File: src/rtl/fpu_ss_cluster_arbiter.sv
// fpu_ss_cluster_arbiter: shares one fpu_ss between NB_CORES cores, retagging ids with slot numbers
module fpu_ss_cluster_arbiter #(
   parameter int NB_CORES = 8,
   parameter int ID_WIDTH = 4,
   parameter int DATA_WIDTH = 32,
   parameter int MAX_OUTSTANDING = 4,
   parameter int ROUND_ROBIN = 1,
   localparam int SLOT_W = $clog2(MAX_OUTSTANDING)
) (
   input  logic                           clk_i,
   input  logic                           rst_i,
   input  logic [NB_CORES-1:0]            core_issue_valid_i,
   output logic [NB_CORES-1:0]            core_issue_ready_o,
   input  logic [NB_CORES*DATA_WIDTH-1:0] core_issue_instr_i,
   input  logic [NB_CORES*ID_WIDTH-1:0]   core_issue_id_i,
   output logic                           core_issue_accept_o,
   output logic                           x_issue_valid_o,
   input  logic                           x_issue_ready_i,
   output logic [DATA_WIDTH-1:0]          x_issue_instr_o,
   output logic [SLOT_W-1:0]              x_issue_id_o,
   input  logic                           x_issue_accept_i,
   input  logic                           x_result_valid_i,
   output logic                           x_result_ready_o,
   input  logic [SLOT_W-1:0]              x_result_id_i,
   input  logic [DATA_WIDTH-1:0]          x_result_data_i,
   output logic [NB_CORES-1:0]            core_result_valid_o,
   input  logic [NB_CORES-1:0]            core_result_ready_i,
   output logic [DATA_WIDTH-1:0]          core_result_data_o,
   output logic [ID_WIDTH-1:0]            core_result_id_o,
   output logic [SLOT_W:0]                outstanding_cnt_o,
   output logic                           err_o
);
   localparam int CIDX_W = $clog2(NB_CORES);

   logic [MAX_OUTSTANDING-1:0] slot_vld;
   logic [CIDX_W-1:0]          slot_core [MAX_OUTSTANDING];
   logic [ID_WIDTH-1:0]        slot_oid [MAX_OUTSTANDING];
   logic [CIDX_W-1:0]          rr_ptr, lock_core, arb_core, cand, gnt, owner;
   logic [SLOT_W-1:0]          lock_slot, free_slot, gnt_slot;
   logic [ID_WIDTH-1:0]        gnt_id;
   logic                       lock, arb_found, has_free, issue_hs, hit, free;

   always_comb begin
      has_free = ~&slot_vld;
      free_slot = '0;
      for (int i = MAX_OUTSTANDING - 1; i >= 0; i--)
         if (!slot_vld[i]) free_slot = SLOT_W'(i);
   end

   // search starts at the rr pointer, or at core 0 for fixed priority
   always_comb begin
      arb_found = 1'b0;
      arb_core = '0;
      cand = '0;
      for (int i = 0; i < NB_CORES; i++) begin
         cand = CIDX_W'(((ROUND_ROBIN != 0 ? int'(rr_ptr) : 0) + i) % NB_CORES);
         if (!arb_found && core_issue_valid_i[cand]) begin
            arb_found = 1'b1;
            arb_core = cand;
         end
      end
   end

   assign gnt = lock ? lock_core : arb_core;
   assign gnt_slot = lock ? lock_slot : free_slot;
   assign x_issue_valid_o = lock | (arb_found & has_free);
   assign issue_hs = x_issue_valid_o & x_issue_ready_i;
   assign core_issue_ready_o = issue_hs ? NB_CORES'(1) << gnt : '0;
   assign core_issue_accept_o = issue_hs & x_issue_accept_i;
   assign x_issue_id_o = gnt_slot;

   always_comb begin
      x_issue_instr_o = '0;
      gnt_id = '0;
      for (int i = 0; i < NB_CORES; i++)
         if (gnt == CIDX_W'(i)) begin
            x_issue_instr_o = core_issue_instr_i[i*DATA_WIDTH +: DATA_WIDTH];
            gnt_id = core_issue_id_i[i*ID_WIDTH +: ID_WIDTH];
         end
   end

   // results addressed to a free slot are swallowed and flagged
   assign hit = slot_vld[x_result_id_i];
   assign owner = slot_core[x_result_id_i];
   assign core_result_valid_o = (x_result_valid_i & hit) ? NB_CORES'(1) << owner : '0;
   assign core_result_id_o = slot_oid[x_result_id_i];
   assign core_result_data_o = x_result_data_i;
   assign x_result_ready_o = hit ? core_result_ready_i[owner] : 1'b1;
   assign err_o = x_result_valid_i & ~hit;
   assign free = x_result_valid_i & hit & core_result_ready_i[owner];

   always_ff @(posedge clk_i or posedge rst_i) begin
      if (rst_i) begin
         slot_vld <= '0;
         for (int i = 0; i < MAX_OUTSTANDING; i++) begin
            slot_core[i] <= '0;
            slot_oid[i] <= '0;
         end
         rr_ptr <= '0;
         lock <= 1'b0;
         lock_core <= '0;
         lock_slot <= '0;
         outstanding_cnt_o <= '0;
      end else begin
         if (free) slot_vld[x_result_id_i] <= 1'b0;
         if (core_issue_accept_o) begin
            slot_vld[gnt_slot] <= 1'b1;
            slot_core[gnt_slot] <= gnt;
            slot_oid[gnt_slot] <= gnt_id;
         end
         if (issue_hs) begin
            lock <= 1'b0;
            rr_ptr <= (gnt == CIDX_W'(NB_CORES - 1)) ? '0 : gnt + 1'b1;
         end else if (x_issue_valid_o) begin
            lock <= 1'b1;
            lock_core <= gnt;
            lock_slot <= gnt_slot;
         end
         outstanding_cnt_o <= outstanding_cnt_o + (SLOT_W+1)'(core_issue_accept_o) - (SLOT_W+1)'(free);
      end
   end
endmodule

File: config.mk
export PLATFORM = asap7
export DESIGN_NAME = fpu_ss_cluster_arbiter
export DESIGN_NICKNAME = d
export VERILOG_FILES = /design/src/rtl/fpu_ss_cluster_arbiter.sv
export SDC_FILE = /design/constraint.sdc
export NUM_CORES = 1
export LEC_CHECK = 0
export BUFFER_PORTS_ARGS = -buffer_cell BUFx3_ASAP7_75t_R
export CORE_MARGIN = 1.2
export CORE_UTILIZATION = 25
export CORNER = BC
export DETAILED_ROUTE_END_ITERATION = 8
export PLACE_DENSITY = 0.6
export SYNTH_ARGS = -nofsm -noshare
export SYNTH_HDL_FRONTEND = slang
export SYNTH_SLANG_ARGS = --single-unit
export TNS_END_PERCENT = 1
File: constraint.sdc
# times in ps, capacitances in fF
create_clock -name clk_i -period 405 [get_ports clk_i]
set_input_delay 60.75 -clock clk_i [delete_from_list [all_inputs] [get_ports clk_i]]
set_output_delay 60.75 -clock clk_i [all_outputs]
set_load 2 [all_outputs]
==> results of run 1 <==
path summary, 6_finish.rpt:
check	startpoint	endpoint	slack, ps	cells after the start
hold / removal	slot_vld[1]	slot_vld[1]	43	1
max in group asynchronous	rst_i	slot_core[4]	278	3
min in group asynchronous	rst_i	outstanding_cnt_o[1]	49	2
hold reg to reg	slot_vld[1]	slot_vld[1]	43	1
setup reg to reg	rr_ptr[1]	slot_oid[3]	0.04	15
setup / recovery	rr_ptr[1]	x_issue_instr_o[26]	-79	13
cell type report:
| cell class | count | area, µm² | share of cell area [%] |
|---|---|---|---|
| Clock inverter | 2 | 0.160 | 0.128 |
| Tap cell | 134 | 3.91 | 3.13 |
| Sequential cell | 44 | 16.7 | 13.4 |
| Timing Repair Buffer | 453 | 41.3 | 33.1 |
| Clock buffer | 6 | 0.744 | 0.595 |
| Multi-Input combinational cell | 539 | 58.4 | 46.8 |
| Inverter | 41 | 1.81 | 1.45 |
| Tie cell | 44 | 1.92 | 1.54 |
cells in the mapped netlist, drive strengths merged:
cell type	instances	area, µm²
AND5	3	0.350
AO222	7	1.22
NOR3	1	0.160
OAI22	1	0.146
AO211	2	0.467
NAND2	49	4.40
AOI211	2	0.350
FA	1	0.204
OR5	1	0.117
AO22	17	2.23
XOR2	3	0.481
OA22	1	0.146
OA211	38	4.43
OR3	24	2.13
BUF	93	7.26
AOI221	2	0.408
OA31	4	0.875
DFFASRHQN	44	16.7
AOI21	7	0.816
TIEHI	1	0.0437
OR4	28	2.86
NOR2	22	1.98
OR2	19	1.66
AND2	54	4.78
AND4	6	0.656
OAI21	19	2.22
OA21	32	3.27
INV	41	1.79
AND3	33	2.90
AO31	1	0.233
AO21	44	3.85
AO32	98	11.4
AO221	12	1.75
XNOR2	8	1.28
per-stage QoR:
step	TNS (ps)	area [µm²]
final	-2705	125
after global routing	-3253	125
after CTS	-2616	125
after detailed placement	-851	122
after global placement	-671	122
after floorplan	-91.6	85.7
state kept, by name, indices dropped and copies added, names as in the netlist:
name / cells
lock_core: 3
slot_vld: 4
rr_ptr: 3
outstanding_cnt_o: 3
slot_oid: 16
slot_core: 12
lock: 1
lock_slot: 2
worst max-delay path, stage by stage (launching register included):
cell	delay [ps]
DFFASRHQNx1	57
BUFx6f	24
NAND2x1	13
OA211x2	23
OR3x1	16
AND4x2	38
AND5x1	30
AO221x1	27
OA21x2	26
AND4x2	33
NOR2x2	17
OA211x2	33
OR3x1	19
BUFx3	14
per-layer routing:
layer / GRT usage (%) / share of wire (%)
M6: 0.117 / 0.23
M2: 22.5 / 34
M7: 0 / 0
M5: 6.32 / 10
M3: 16.7 / 38
M4: 6.88 / 17
repair_timing:
action / 4_1_cts / 5_1_grt
gates resized for setup: 18 / 11
pin swaps: 19 / 4
endpoints found under the setup margin: 57 / 58
gates cloned: 3 / 0
setup buffers: 5 / 0
kinds of logic after synthesis:
logic type / synth area share [%]
buf+inv: 10.8
compound gates: 40.5
fa+ha+maj: 0.244
other cells: 0.0523
xor+xnor: 2.11
simple gates: 26.3
flops: 20.0
==> results.sh, run 1 <==
export IMPL_viasPerCell=7.87
export IMPL_inserted_clock_buffers=5
export IMPL_detailroute_wirelength_m4_um=663
export IMPL_hold_violations=0
export IMPL_ioPinCount=436
export IMPL_status="finished, violations left"
export IMPL_dpl_worst_slack_ps=-30.1
export IMPL_synthCells=718
export IMPL_rows=67
export IMPL_avgSynthCellArea_um2=0.116
export IMPL_finalWorstPathRequiredPeriod_ps=484
export IMPL_rsz0062_at_grt="yes"
export IMPL_finalSetupViolCount=41
export IMPL_die_area_um2=428
export IMPL_number_of_input_and_output_port_buffers_inserted=371
export IMPL_achievable_frequency_mhz=2070
export IMPL_maxCapViolations=0
export IMPL_gp_routability_congestion=0.607
export IMPL_cp_arrival_ps=423
export IMPL_firstDrtPassIters=4
export IMPL_failing_checks="negative setup slack"
export IMPL_synth_lib_cells_used_distinct=43
export IMPL_relSlewSlack_pct=52.8
export IMPL_cts_htree_levels=2
export IMPL_final_cell_count_no_fill=1263
export IMPL_clk_pin_slew_worst_paths_ps=20
export IMPL_critPathMaxFanout=8
export IMPL_placed_cells=1247
export IMPL_drc_errors=0
export IMPL_root_buffer="BUFx4"
export IMPL_hpwlAfterDp_um=3230
export IMPL_grt_usage_pct=10.5
export IMPL_mappedNetlistArea_um2=83.6
export IMPL_grt_max_degree=40
export IMPL_startpoint_type="register"
export IMPL_synth_warning_count=1
export IMPL_detail_route_iter0_violations=246
export IMPL_net_count_reported_at_finish=1472
export IMPL_worst_slew_pin_slew_ps=151
export IMPL_finalMaxSlewViolations=0
export IMPL_first_global_vias=9152
export IMPL_worst_ep_required_time_ps=344
export IMPL_cts_tree="done"
export IMPL_final_util_pct=37.9
export IMPL_clkLatencyLatePin_ps=44
export IMPL_worstSetupEndpointType="output pin"
export IMPL_total_of_flip_flops_plus_latches_after_synthesis=44
export IMPL_synth_seq_area_share_pct=20.0
export IMPL_min_path_type="reg2reg"
export IMPL_wire_per_inst_um=3.09
export IMPL_antenna_diode_count=0
export IMPL_drt_wirelength_um=3900
export IMPL_grt_overflow_total=0
export IMPL_criticalPathCategory="reg2out"
export IMPL_final_cell_mix="BUFx3 (428), AO32x1 (98), AND2x2 (49)"
export IMPL_layout_worst_path_cycle_share_pct=120
export IMPL_route_antenna_remaining_nets=0
export IMPL_cts_sinks=44
export IMPL_effective_utilization_at_floorplan_pct=25.4
export IMPL_layout_drive_gt1_share_pct=57.5
export IMPL_via_count=9944
export IMPL_m3RoutedLength_um=1480
export IMPL_final_fill_count=1697
export IMPL_grt_pass1_wl_um=5550
export IMPL_area_delta_synth_final_pct=49.5
export IMPL_final_hold_worst_slack_ps=42.7
export IMPL_coreArea_um2=329
export IMPL_cts_root_to_sink_buffers=2
export IMPL_cts_hold_repair_buffers=0
export IMPL_mostFrequentLayoutCell="BUFx3"
export IMPL_die_height_um=20.7
export IMPL_drt_m2_wl_um=1340
export IMPL_maximum_clock_skew_at_final_layout_ps=3.03
export IMPL_layout_setup_ws_ps=-79.0
export IMPL_die_width_um=20.7
Power of run 1 is left out: the tool's default activity adds up to more than one toggle a clock period on the data nets, which glitch-free logic cannot reach.
==> run 2, diff against run 1 <==
--- a/config.mk
+++ b/config.mk
@@ -11,6 +11,8 @@
 export CORNER = BC
 export DETAILED_ROUTE_END_ITERATION = 8
 export PLACE_DENSITY = 0.6
+export RECOVER_POWER = 25
+export SETUP_SLACK_MARGIN = 5.0
 export SYNTH_ARGS = -nofsm -noshare
 export SYNTH_HDL_FRONTEND = slang
 export SYNTH_SLANG_ARGS = --single-unit
==> run 2 against run 1 <==
Effect of this change: the run still ends with negative setup slack unresolved; register-to-register slack about the same; non-clock buffer count unchanged; setup slack unchanged; global-route usage unchanged; worst hold slack unchanged; first-iteration DRC count unchanged; flip-flop and latch count unchanged; clock skew unchanged; maximum frequency unchanged.
==> results.sh, run 2 (synthesis gave the netlist of run 1 again) <==
export IMPL_route_antenna_remaining_nets=0
export IMPL_area_delta_synth_final_pct=49.4
export IMPL_flip_flop_count_of_the_largest_register_after_layout=16
export IMPL_min_path_type="reg2reg"
export IMPL_drc_errors=0
export IMPL_mostFrequentLayoutCell="BUFx3"
export IMPL_finalMaxSlewViolations=0
export IMPL_grt_max_degree=40
export IMPL_critPathMaxFanout=8
export IMPL_maxCapViolations=0
export IMPL_inserted_clock_buffers=5
export IMPL_grt_pass1_wl_um=5550
export IMPL_cts_root_to_sink_buffers=2
export IMPL_critical_path_reg2reg_endpoint="slot_oid[3]"
export IMPL_hpwlAfterDp_um=3230
export IMPL_finalWorstPathRequiredPeriod_ps=484
export IMPL_status="finished, violations left"
export IMPL_final_fill_count=1698
export IMPL_maximum_clock_skew_at_final_layout_ps=3.03
export IMPL_holdPathEnd="slot_vld[1]"
export IMPL_via_count=9944
export IMPL_cts_htree_levels=2
export IMPL_wire_per_inst_um=3.09
export IMPL_number_of_input_and_output_port_buffers_inserted=371
export IMPL_achievable_frequency_mhz=2070
export IMPL_rsz0062_at_grt="yes"
export IMPL_cts_hold_repair_buffers=0
export IMPL_die_area_um2=428
export IMPL_cp_arrival_ps=423
export IMPL_antenna_diode_count=0
export IMPL_viasPerCell=7.87
export IMPL_firstDrtPassIters=4
export IMPL_clkLatencyLatePin_ps=44
export IMPL_post_dp_cell_area_um2=122
export IMPL_hold_violations=0
export IMPL_first_global_vias=9152
export IMPL_rows=67
export IMPL_holdCritStartpoint="slot_vld[1]"
export IMPL_r2r_setup_slack_ps=0.04
export IMPL_net_count_reported_at_finish=1472
export IMPL_max_flop_register="slot_oid"
export IMPL_clk_pin_slew_worst_paths_ps=20
export IMPL_final_hold_worst_slack_ps=42.7
export IMPL_criticalPathCategory="reg2out"
export IMPL_min_delay_path_depth=1
export IMPL_cts_sinks=44
export IMPL_grt_usage_pct=10.5
export IMPL_layout_setup_ws_ps=-79.0
export IMPL_final_util_pct=37.9
export IMPL_worstSetupEndpointType="output pin"
export IMPL_coreArea_um2=329
export IMPL_detail_route_iter0_violations=246
export IMPL_effective_utilization_at_floorplan_pct=25.4
export IMPL_cp_slowest_stage_delay_ps=57
export IMPL_finalSetupViolCount=41
export IMPL_rr_startpoint="rr_ptr[1]"
export IMPL_worst_r2r_cell_count=15
export IMPL_grt_overflow_total=0
export IMPL_die_width_um=20.7
export IMPL_final_cell_mix="BUFx3 (427), AO32x1 (98), AND2x2 (49)"
export IMPL_worst_slew_pin_slew_ps=151
export IMPL_relSlewSlack_pct=52.8
export IMPL_largest_registers_ranked_by_flip_flop_count="slot_oid: 16 flops, slot_core: 12 flops, slot_vld: 4 flops"
export IMPL_list_of_cells_traversed_by_the_critical_path="BUFx6f > NAND2x1 > OA211x2 > OR3x1 > AND4x2 > AND5x1 > AO221x1 > OA21x2 > AND4x2 > NOR2x2 > OA211x2 > OR3x1 > BUFx3"
export IMPL_layout_drive_gt1_share_pct=57.5
export IMPL_cts_tree="done"
export IMPL_failing_checks="negative setup slack"
export IMPL_dpl_worst_slack_ps=-30.1
export IMPL_cp_slowest_cell="DFFASRHQNx1"
export IMPL_startpoint_type="register"
export IMPL_layout_worst_path_cycle_share_pct=120
export IMPL_worst_ep_required_time_ps=344
export IMPL_root_buffer="BUFx4"
export IMPL_gp_routability_congestion=0.607
export IMPL_drt_wirelength_um=3900
export IMPL_die_height_um=20.7
export IMPL_ioPinCount=436
export IMPL_final_area_um2=125
==> run 2: layer usage <==
layer	track usage (%)	vias to the layer above	routed length (µm)
M1	-	3528	-
M2	22.5	5103	1340
M3	16.7	966	1480
M4	6.88	331	663
M5	6.32	14	401
M6	0.117	2	9
M7	0	-	0
==> run 2: worst max-delay path: cells and delay by family, from the launching register on <==
kind                   cells  cell delay [ps]
flip-flops                 1               57
buffers and inverters      2               39
AO/OA/AOI/OAI              4              110
AND/OR/NAND/NOR            7              166
==> run 2: how the worst max path moves through the flow <==
| stage | from | to | slack [ps] | cells past startpoint |
|---|---|---|---|---|
| global placement | rr_ptr[1] | x_issue_instr_o[25] | -26 | 14 |
| detailed placement | rr_ptr[1] | x_issue_instr_o[25] | -30 | 14 |
| floorplan | rr_ptr[0] | x_issue_instr_o[16] | -5 | 13 |
| CTS | rr_ptr[1] | x_issue_instr_o[25] | -78 | 14 |
| finish | rr_ptr[1] | x_issue_instr_o[26] | -79 | 13 |
| global route | rr_ptr[1] | x_issue_instr_o[25] | -91 | 14 |
==> run 2: area by class of cell <==
cell class	instances	area, µm²	area share (%)
timing repair buffer	453	41.3	33.0
sequential	44	16.7	13.4
clock inverter	2	0.160	0.128
tie	44	1.92	1.54
clock buffer	6	0.744	0.595
tap	134	3.91	3.13
multi-input combinational	539	58.4	46.8
inverter	41	1.81	1.45
==> run 2: stage by stage <==
| stage | cells | TNS [ps] |
|---|---|---|
| 2_1_floorplan | 761 | -91.6 |
| 3_3_place_gp | 1247 | -671 |
| 3_5_place_dp | 1247 | -851 |
| 4_1_cts | 1263 | -2616 |
| 5_1_grt | 1263 | -3253 |
| 6_report | 1263 | -2705 |
==> run 2: what timing repair did <==
item / 4_1_cts / 5_1_grt
hold endpoints to repair: 0 / 0
endpoints found under the setup margin: 57 / 58
gates resized for setup: 20 / 9
pin swaps: 19 / 4
setup buffers: 5 / 0
cloned: 3 / 0
Power of run 2 is left out for the same reason.
